==> config.mk <==
export PLATFORM = asap7
export DESIGN_NAME = program_loader
export DESIGN_NICKNAME = d
export VERILOG_FILES = /design/src/rtl/program_loader.sv
export SDC_FILE = /design/constraint.sdc
export NUM_CORES = 1
export LEC_CHECK = 0
export ABC_AREA = 1
export BUFFER_PORTS_ARGS = -buffer_cell BUFx2_ASAP7_75t_R
export CORE_ASPECT_RATIO = 0.7
export CORE_MARGIN = 2
export CORE_UTILIZATION = 40
export CORNER = TC
export DETAILED_ROUTE_END_ITERATION = 10
export SYNTH_ARGS = -nofsm -noshare
export SYNTH_HDL_FRONTEND = slang
export SYNTH_SLANG_ARGS = --single-unit
==> constraint.sdc <==
# times in ps, capacitances in fF
create_clock -name clk -period 340 [get_ports clk]
set_input_delay 17 -clock clk [delete_from_list [all_inputs] [get_ports clk]]
set_output_delay 17 -clock clk [all_outputs]
set_load 5 [all_outputs]
==> src/rtl/program_loader.sv <==
// program_loader
//
// Front-end stage that owns the SPM write port until a program image has
// been loaded. It takes a byte stream (length, payload, checksum), writes
// the payload into memory from address 0 upward, and on a good checksum
// hands the memory port to the CPU and releases it via cpu_run_o. A bad
// checksum parks the loader in an error state with the CPU locked out.
//
// Ports:
//   clk, rst_n          clock, asynchronous active-low reset
//   start_i             begin a load (honoured only in IDLE, RUN, ERR)
//   in_valid_i/in_data_i/in_ready_o   byte stream input
//   cpu_address_i/cpu_Bus_1_i/cpu_write_i   CPU-side memory request
//   mem_address_o/mem_Bus_1_o/mem_write_o   memory unit write port
//   cpu_run_o           program valid, CPU reset release
//   load_err_o          checksum mismatch on the last load
//   busy_o              load in progress (LEN, DATA, CSUM)
//   loaded_count_o      payload bytes written in the current/last load
//   state_o             current FSM state, for observation
//
// Handshake: a byte is transferred on a rising edge where in_valid_i and
// in_ready_o are both high. in_valid_i may be dropped at any time; the
// loader simply holds its state. in_ready_o depends only on the state.
module program_loader #(
    parameter int word_size = 8,
    parameter int depth     = 256
) (
    input  logic                 clk,
    input  logic                 rst_n,
    input  logic                 start_i,
    input  logic                 in_valid_i,
    input  logic [word_size-1:0] in_data_i,
    output logic                 in_ready_o,
    input  logic [word_size-1:0] cpu_address_i,
    input  logic [word_size-1:0] cpu_Bus_1_i,
    input  logic                 cpu_write_i,
    output logic [word_size-1:0] mem_address_o,
    output logic [word_size-1:0] mem_Bus_1_o,
    output logic                 mem_write_o,
    output logic                 cpu_run_o,
    output logic                 load_err_o,
    output logic                 busy_o,
    output logic [word_size:0]   loaded_count_o,
    output logic [2:0]           state_o
);

    typedef enum logic [2:0] {
        S_IDLE = 3'd0,
        S_LEN  = 3'd1,
        S_DATA = 3'd2,
        S_CSUM = 3'd3,
        S_RUN  = 3'd4,
        S_ERR  = 3'd5
    } state_t;

    localparam logic [word_size-1:0] PTR_ONE = 1;
    localparam logic [word_size:0]   CNT_ONE = 1;
    // A length byte of 0 encodes a full memory image.
    localparam logic [word_size:0]   FULL_LEN = depth;

    state_t               state_q, state_d;
    logic [word_size-1:0] ptr_q, ptr_d;
    logic [word_size-1:0] sum_q, sum_d;
    logic [word_size:0]   cnt_q, cnt_d;
    logic [word_size:0]   rem_q, rem_d;
    logic [word_size-1:0] csum_total;
    logic                 loading;
    logic                 xfer;

    assign loading    = (state_q == S_LEN) || (state_q == S_DATA) || (state_q == S_CSUM);
    assign xfer       = in_valid_i && loading;
    assign csum_total = sum_q + in_data_i;

    always_ff @(posedge clk or negedge rst_n) begin
        if (!rst_n) begin
            state_q <= S_IDLE;
            ptr_q   <= '0;
            sum_q   <= '0;
            cnt_q   <= '0;
            rem_q   <= '0;
        end else begin
            state_q <= state_d;
            ptr_q   <= ptr_d;
            sum_q   <= sum_d;
            cnt_q   <= cnt_d;
            rem_q   <= rem_d;
        end
    end

    always_comb begin
        state_d = state_q;
        ptr_d   = ptr_q;
        sum_d   = sum_q;
        cnt_d   = cnt_q;
        rem_d   = rem_q;
        case (state_q)
            S_IDLE, S_RUN, S_ERR: begin
                if (start_i) begin
                    state_d = S_LEN;
                    ptr_d   = '0;
                    sum_d   = '0;
                    cnt_d   = '0;
                end
            end
            S_LEN: begin
                if (xfer) begin
                    rem_d   = (in_data_i == '0) ? FULL_LEN : {1'b0, in_data_i};
                    state_d = S_DATA;
                end
            end
            S_DATA: begin
                if (xfer) begin
                    // ptr wraps naturally because depth == 2**word_size.
                    ptr_d = ptr_q + PTR_ONE;
                    sum_d = sum_q + in_data_i;
                    cnt_d = cnt_q + CNT_ONE;
                    rem_d = rem_q - CNT_ONE;
                    if (rem_q == CNT_ONE) begin
                        state_d = S_CSUM;
                    end
                end
            end
            S_CSUM: begin
                if (xfer) begin
                    state_d = (csum_total == '0) ? S_RUN : S_ERR;
                end
            end
            default: state_d = S_IDLE;
        endcase
    end

    // Memory port mux. The CPU only reaches memory in RUN; during DATA the
    // stream byte goes straight to memory on its transfer edge.
    always_comb begin
        mem_address_o = ptr_q;
        mem_Bus_1_o   = '0;
        mem_write_o   = 1'b0;
        if (state_q == S_RUN) begin
            mem_address_o = cpu_address_i;
            mem_Bus_1_o   = cpu_Bus_1_i;
            mem_write_o   = cpu_write_i;
        end else if (state_q == S_DATA) begin
            mem_Bus_1_o = in_data_i;
            mem_write_o = in_valid_i;
        end
    end

    assign in_ready_o     = loading;
    assign busy_o         = loading;
    assign cpu_run_o      = (state_q == S_RUN);
    assign load_err_o     = (state_q == S_ERR);
    assign loaded_count_o = cnt_q;
    assign state_o        = state_q;

endmodule

==> impl_metrics.tcl, run 1 <==
set metrics [dict create \
    cts-root-buf "BUFx4" \
    initial_core_util_pct 41.9 \
    status "finished, final reports clean" \
    grt_overflow 0 \
    cpPeakStageDelay_ps 85 \
    crit_top_cell "OAI21x1" \
    num_vias 3100 \
    clk_path_buf_depth 2 \
    wl_per_cell_um 1.87 \
    synth-seq-cells 37 \
    drv_slew 0 \
    io_pins 62 \
    coreArea_um2 96.7 \
    cts.sinks 37 \
    finalCritPeriodShare_pct 94.8 \
    drt-initial-drc-count 43 \
    grt_max_degree 38 \
    grt.total_usage_pct 5.51 \
    fmax_mhz 3100 \
    required_ps 380 \
    min_path_cells 4 \
    r2r_start "state_o[1]" \
    cp.arrival_ps 362 \
    drc 0 \
    avgSynthCellArea_um2 0.128 \
    clk_pin_slew_ps 24 \
    antenna_left 0 \
    ys.flop_type "DFFASRHQNx1" \
    port_buffers 61 \
    maxCapViolations 0 \
    grt_pass1_wl_mm 1.43 \
    min_delay_worst_endpoint "rem_q[7]" \
    firstDrtPassIters 2 \
    yosysSeqAreaShare_pct 34.7 \
    hold_viol_final 0 \
    synth.area.top_cells "DFFASRHQNx1, NOR2x1, OAI21x1" \
    worstMarginPinSlew_ps 168 \
    nets 446 \
    cp_max_fo 20 \
    worstHoldPathType "in -> reg" \
    critPathCaptureType "register" \
    p_per_area_nw_per_um2 15300 \
    synth_most_common_cell "INVx1" \
    leakage_uw 0.0362 \
    vias_per_cell 6.50 \
    synth-async-reset-ratio_pct 100 \
    drive_above_1_share_pct 28.8 \
    final_util_pct 50.3 \
    grt_pass1_vias 2771 \
    yosysTopAreaCell "DFFASRHQNx1" \
    rsz0062_at_grt "false" \
    max-vdd-ir-drop_v 0.00420 \
    final.setup_skew_ps 3.63 \
    ys_top_cells_by_count "INVx1, DFFASRHQNx1, NOR2x1" \
    yosys_warnings 1 \
    yosysUniqueCellTypes 36 \
    routed_wl_um 893 \
    cp_top_family "simple AND/OR/NAND/NOR gates" \
    fin_tns_setup_ps 0 \
    crit_path_start_kind "register" \
    finalCriticalPeriod_ps 322 \
    setup_violations 0 \
    reg2reg_slack_ps 18 \
    row_count 30 \
    slowest_stage "DFFASRHQNx1" \
    synth_top_area_share_pct 34.7 \
    cts_tree "done" \
    die-width_um 16.0 \
    syn_inst 316 \
    gp_congestion 0.538 \
    dp_hpwl_um 714 \
    n_antenna_cell 0 \
    timing.rr.end "loaded_count_o[8]" \
    r2r_cells 9 \
    synthToLayoutAreaGrowth_pct 20.2 \
    slew_headroom_pct 47.4 \
    numCtsBuffers 5 \
    clock_latency_ps 56 \
    crit_path_cell_trace "INVx5 -> AND3x4 -> INVx8 -> OAI21x1 -> NOR2x2 -> INVx3 -> OR2x2 -> OAI21x1 -> NOR2x1" \
    path_class "reg -> reg" \
    hp-start "in_data_i[7]" \
    p_total_uw 745 \
    htreeDepth 2 \
    worstSetupPathDepth 9 \
    die_h_um 12.4 \
    dieArea_um2 199 \
    synth_area_um2 40.5 \
    worst-path-buf-inv 3 \
]
-- worst max path at each step --
stage                           from                end  slack, ps
final                     state_o[1]  loaded_count_o[8]         18
after floorplan           state_o[1]  loaded_count_o[6]         31
after detailed placement  state_o[1]  loaded_count_o[8]         18
after global placement    state_o[1]  loaded_count_o[8]         24
after CTS                 state_o[2]   mem_address_o[7]          3
after global routing      state_o[1]  loaded_count_o[8]          4
-- layout make-up --
cell class / instances / area, µm²
repair buffers: 69 / 5.16
well taps: 60 / 1.75
inverters: 58 / 2.77
multi-input cells: 208 / 22.3
tie cells: 37 / 1.62
flip-flops and latches: 37 / 14.0
fillers: 533 / 48.0
clock buffers: 8 / 0.991
-- where the power goes --
group          internal, µW  switching [µW]
combinational           172             279
sequential              150            44.2
clock                  54.0            45.1
total                   376             369
-- tightest hold or removal path: stages --
cell,delay [ps]
BUFx2,15
BUFx2,22
NOR2x1,13
OAI21x1,9
-- routing by layer --
layer | vias to the layer above | GRT usage, % | routed length (µm)
M5 | 0 | 1.42 | 39
M4 | 46 | 2.12 | 66
M1 | 1212 | - | -
M2 | 1694 | 13.2 | 389
M3 | 148 | 10.1 | 398
M6 | 0 | 0 | 0
M7 | - | 0 | 0
-- cells by family (layout without fill, tap and decap cells) --
kind of cell / Yosys count / count (layout) / share of synthesized area (%)
AOI/OAI and AO/OA: 100 / 100 / 28.7
adders and majority gates: 1 / 1 / 0.504
buffers and inverters: 70 / 135 / 10.1
xor gates and xnor gates: 11 / 11 / 4.36
DFF: 37 / 37 / 34.7
and+or+nand+nor: 96 / 96 / 21.5
other: 1 / 37 / 0.108
-- per-stage QoR --
| stage | instances | area [µm²] | worst slack (ps) | hold slack [ps] |
|---|---|---|---|---|
| final | 477 | 48.6 | 17.8 | 3.43 |
| after global routing | 477 | 48.6 | 3.61 | 2.94 |
| after CTS | 476 | 48.5 | 3.28 | 2.12 |
| after detailed placement | 465 | 47.3 | 18.1 | 50.0 |
| after global placement | 465 | 47.3 | 23.8 | 49.6 |
| after floorplan | 352 | 42.0 | 30.8 | -4.16 |
-- layout by cell type (no fill, tap or decap) --
master,Yosys,final
BUFx2,9,65
INVx1,53,53
NOR2x1,37,37
DFFASRHQNx1,37,37
TIEHIx1,1,37
NAND2x1,27,27
AO21x1,23,23
OAI21x1,22,22
AO22x1,13,13
AND3x1,12,11
AOI21x1,11,11
XOR2x2,7,7
AO22x2,7,7
AO32x1,7,7
AND2x2,6,6
OA21x2,6,6
OR3x1,5,5
OAI22x1,5,5
BUFx4,0,5
XNOR2x2,4,4
BUFx3,0,4
AOI22x1,3,3
INVx3,2,2
AND3x2,1,2
AND4x1,2,2
NOR2x2,2,2
AO32x2,2,2
BUFx10,0,2
INVx5,1,1
AND3x4,1,1
INVx8,1,1
AOI211x1,1,1
OR4x1,1,1
INVx2,1,1
OR2x2,1,1
AND5x1,1,1
FAx1,1,1
BUFx6f,1,1
-- timing repair --
action	CTS	global route
endpoints found under the hold margin	39	0
hold buffers	3	0
gates resized for setup	0	1
setup endpoints to repair	0	9
setup buffers	0	1
-- state kept, by name (all words and copies together), names as in the netlist --
signal          cells
loaded_count_o      9
state_o             3
ptr_q               8
sum_q               8
rem_q               9
No activity file was read; power rests on OpenSTA's default activity.
==> inputs of run 2 (changes only) <==
- CORE_ASPECT_RATIO: 0.7 -> 1.5
==> run 2 against run 1 <==
  * Register-to-register slack better by 9.7 ps
  * Clock skew is 0.084 ps higher
  * Sequential power hardly changed
  * Combinational power hardly changed
  * Wire length is 1.3% lower
  * Setup slack better by 1.5 ps
  * Total power is 2.1% lower
  * Sequential cell count stayed put
  * Die area is 0.20% higher
  * Critical path type is now reg -> out
  * Largest power group unchanged
==> impl_metrics.tcl, run 2 (synthesized netlist as in run 1, its figures left out) <==
set metrics [dict create \
    fin_tns_setup_ps 0 \
    fin_ws_ps 19.3 \
    vias_per_cell 6.06 \
    n_antenna_cell 0 \
    drive_above_1_share_pct 28.7 \
    layout_common_cells "BUFx2, INVx1, NOR2x1, DFFASRHQNx1, TIEHIx1" \
    clk_pin_slew_ps 26 \
    maxCapViolations 0 \
    dp_hpwl_um 708 \
    clk_path_buf_depth 2 \
    setup_violations 0 \
    path_class "reg -> out" \
    coreArea_um2 99.1 \
    cts-root-buf "BUFx4" \
    max-vdd-ir-drop_v 0.00354 \
    required_ps 323 \
    htreeDepth 2 \
    cts.sinks 37 \
    worstHoldPathType "in -> reg" \
    slowest_stage "DFFASRHQNx1" \
    p_total_uw 729 \
    leakage_uw 0.0357 \
    grt.total_usage_pct 5.48 \
    postCtsHoldBufs 3 \
    antenna_left 0 \
    firstDrtPassIters 4 \
    rsz0062_at_grt "false" \
    cp.arrival_ps 304 \
    die_h_um 16.3 \
    finalCritPeriodShare_pct 94.3 \
    drt-initial-drc-count 41 \
    cpPeakStageDelay_ps 79 \
    p_per_area_nw_per_um2 14800 \
    wl_per_cell_um 1.73 \
    clock_latency_ps 58 \
    port_buffers 61 \
    cp_max_fo 26 \
    status "finished, final reports clean" \
    die-width_um 12.2 \
    finalCriticalPeriod_ps 321 \
    cts_tree "done" \
    grt_pass1_wl_mm 1.41 \
    crit_path_start_kind "register" \
    numCtsBuffers 5 \
    grt_overflow 0 \
    drc 0 \
    grt_max_degree 38 \
    critPathCaptureType "output port" \
    synthToLayoutAreaGrowth_pct 21.8 \
    grt_pass1_vias 2950 \
    nets 447 \
    postCtsSetupRepairBufs 0 \
    initial_core_util_pct 40.9 \
    num_vias 3080 \
    fmax_mhz 3120 \
    worstMarginPinSlew_ps 166 \
    crit_path_cell_trace "INVx3 -> AND3x1 -> BUFx3 -> NOR2x1 -> AO21x1 -> BUFx2" \
    io_pins 62 \
    final.setup_skew_ps 3.72 \
    row_count 45 \
    ctsResizeCount 0 \
    hold_viol_final 0 \
    gp_congestion 0.552 \
    place_ws_ps 31.8 \
    slew_headroom_pct 48.0 \
    layout_commonest_cell "BUFx2" \
    drv_slew 0 \
    dieArea_um2 199 \
    routed_wl_um 881 \
]
[run 2: cell count changes in the layout (fill, tap and decap cells not counted)]
cell	previous run	this run
AND3x1	11	12
AND3x2	2	1
BUFx10	2	0
BUFx2	65	64
BUFx3	4	6
BUFx6f	1	0
INVx3	2	4
INVx6	0	1
[run 2: final cells by class]
type,instances,area (µm²)
sequential,37,14.0
clock buffer,5,0.510
multi-input combinational,208,22.3
clock inverter,3,0.262
fill,546,49.8
inverter,58,2.77
timing repair buffer,70,5.19
tie,37,1.62
tap,90,2.62
[run 2: power breakdown]
group / switching (µW) / internal [µW]
Combinational: 279 / 174
Sequential: 44.3 / 150
Clock: 50.9 / 31.3
[run 2: per-stage QoR]
stage	hold slack (ps)	cell area [µm²]	instances	utilization, %
6_report	0.580	49.3	508	49.8
5_1_grt	0.599	49.3	508	49.8
4_1_cts	0.506	49.3	508	49.8
3_5_place_dp	50.9	48.3	497	48.8
3_3_place_gp	50.5	48.3	497	48.8
2_1_floorplan	-4.16	42.0	352	-
[run 2: path summary, 6_finish.rpt]
| kind | startpoint | endpoint | slack, ps | cells after the start |
|---|---|---|---|---|
| min reg2reg | sum_q[1] | sum_q[1] | 55 | 1 |
| min | in_data_i[7] | rem_q[7] | 0.6 | 4 |
| min in group asynchronous | rst_n | ptr_q[1] | 1 | 2 |
| max reg2reg | sum_q[0] | state_o[0] | 27 | 11 |
| max in group asynchronous | rst_n | loaded_count_o[5] | 304 | 2 |
| max | state_o[2] | mem_address_o[4] | 19 | 6 |
[run 2: metal layers]
layer  vias to the layer above  routed length [µm]  GRT usage (%)
M7                           -                   0              0
M6                           0                   0              0
M5                           0                  59           2.58
M4                          48                  61           1.77
M3                         151                 456           11.9
M2                        1667                 304           10.3
M1                        1214                   -              -
[run 2: critical path: cells and delay by family (launching register included)]
kind	cells	cell delay (ps)
buffers and inverters	3	92
flip-flops	1	79
AND/OR/NAND/NOR	2	46
AO/OA/AOI/OAI	1	24
==> inputs of run 3 (changes only) <==
- CTS_CLUSTER_SIZE: default -> 24
- clock period: 340 -> 275 ps (I/O delays scaled with it)
==> run 3 against run 2 <==
  * The run now ends with hold timing, setup timing unresolved
  * Largest power group unchanged
  * Hold slack got worse by 2.1 ps
  * Core utilization increased by 6.1 points
  * Combinational power increased by 66%
  * Sequential power increased by 18%
  * Global-route usage increased by 0.44 points
==> impl_metrics.tcl, run 3 (synthesized netlist as in run 1, its figures left out) <==
set metrics [dict create \
    setup_violations 37 \
    place_ws_ps -19.1 \
    slew_headroom_pct 46.8 \
    seqCellArea_um2 14.0 \
    critPathCaptureType "output port" \
    numCtsBuffers 5 \
    power_frac_comb_pct 69.3 \
    crit_path_end "mem_address_o[6]" \
    port_buffers 61 \
    dieArea_um2 199 \
    grt_pass1_wl_mm 1.55 \
    layout_commonest_cell "BUFx3" \
    whs_ps -1.54 \
    antenna_left 0 \
    clk_path_buf_depth 2 \
    power_frac_seq_pct 21.2 \
    dp_cells 532 \
    required_ps 261 \
    coreArea_um2 99.1 \
    nets 501 \
    final.fill_count 570 \
    finalCritPeriodShare_pct 106 \
    grt.total_usage_pct 5.92 \
    initial_core_util_pct 40.9 \
    finalCriticalPeriod_ps 291 \
    clk_pin_slew_ps 23 \
    drc 0 \
    max-vdd-ir-drop_v 0.00552 \
    startpoint "state_o[2]" \
    die_h_um 16.3 \
    cp.arrival_ps 277 \
    num_vias 3319 \
    timing.rr.end "state_o[0]" \
    path_class "reg -> out" \
    p_clk_share_pct 9.5 \
    fin_ws_ps -15.8 \
    multi_input_area_um2 22.7 \
    n_antenna_cell 0 \
    r2r_start "sum_q[0]" \
    io_pins 62 \
    p_switching_uw 498 \
    p_per_area_nw_per_um2 19600 \
    drv_slew 0 \
    p_int_uw 585 \
    synthToLayoutAreaGrowth_pct 36.7 \
    grt_pass1_vias 3283 \
    cts_tree "done" \
    r2r_cells 12 \
    hold_viol_final 2 \
    maxCapViolations 0 \
    violations "hold timing, setup timing" \
    gp_congestion 0.580 \
    vias_per_cell 5.92 \
    cts.sinks 37 \
    grt_max_degree 38 \
    final.setup_skew_ps 3.85 \
    firstDrtPassIters 2 \
    layout_common_cells "BUFx3, INVx1, BUFx2" \
    fmax_mhz 3440 \
    fin_cells 561 \
    leakage_uw 0.0468 \
    htreeDepth 2 \
    cts-root-buf "BUFx4" \
    worstMarginPinSlew_ps 170 \
    grt_overflow 0 \
    reg2reg_slack_ps -15 \
    sw_frac_of_total_pct 46.0 \
    die-width_um 12.2 \
    dp_hpwl_um 753 \
    row_count 45 \
    worstHoldPathType "in -> async" \
    clock_latency_ps 57 \
    drive_above_1_share_pct 38.2 \
    crit_path_start_kind "register" \
    drt-initial-drc-count 42 \
    status "finished with violations" \
    rsz0062_at_grt "true" \
    cp_max_fo 5 \
    wl_per_cell_um 1.70 \
    routed_wl_um 952 \
]
## run 3: changes by cell type in the layout (fill, tap and decap cells not counted), moves of 2 or more
cell / delta
BUFx6f: +10
INVx4: +2
INVx1: -3
BUFx3: +59
AND2x4: +2
INVx2: +2
BUFx2: -17
AND2x2: -2
## run 3: worst min-delay path by stage
| stage | cells after the start | to | slack, ps |
|---|---|---|---|
| after global placement | 3 | rem_q[7] | 49 |
| final | 2 | rem_q[6] | -2 |
| after global routing | 3 | rem_q[4] | 0.3 |
| after CTS | 3 | rem_q[4] | 0.9 |
| after floorplan | 0 | loaded_count_o[0] | -7 |
| after detailed placement | 3 | rem_q[7] | 50 |
## run 3: power groups by stage
stage               clock (µW)  sequential (µW)  combinational, µW
floorplan                    0              238                499
detailed placement           0              234                660
finish                     103              229                751
global route               111              233                786
global placement             0              233                657
CTS                        105              231                718
## run 3: stage by stage
| step | utilization, % | area (µm²) | TNS (ps) | total power (µW) |
|---|---|---|---|---|
| 2_1_floorplan | - | 42.1 | -512 | 737 |
| 3_3_place_gp | 52.1 | 51.6 | -21.1 | 890 |
| 3_5_place_dp | 52.1 | 51.6 | -27.3 | 894 |
| 4_1_cts | 55.0 | 54.5 | -460 | 1050 |
| 5_1_grt | 55.9 | 55.3 | -715 | 1130 |
| 6_report | 55.9 | 55.3 | -329 | 1080 |
## run 3: layout make-up
cell class | instances | area share [%]
clock buffer | 6 | 1.29
clock inverter | 1 | 0.132
inverter | 58 | 5.14
multi-input combinational | 208 | 41.0
sequential | 37 | 25.3
tap | 90 | 4.74
tie | 37 | 2.92
timing repair buffer | 123 | 19.3
timing repair inverter | 1 | 0.158
## run 3: worst max-delay path, stage by stage, from the launching register on
cell,delay (ps)
DFFASRHQNx1,77
INVx3,15
BUFx6f,18
AND3x4,28
BUFx6f,21
NOR2x1,10
AO21x1,24
BUFx3,23
## run 3: repair_timing
item	4_1_cts	5_1_grt
pin swaps	9	5
setup endpoints to repair	25	53
endpoints found under the hold margin	39	0
setup buffers	10	6
hold buffers	3	0
cloned	3	0
gates resized for setup	33	9
## run 3: per-layer routing
layer	track usage (%)	wire [µm]
M7	0	0
M6	0	0
M5	2.19	51
M4	1.79	58
M3	13.4	506
M2	11.1	335
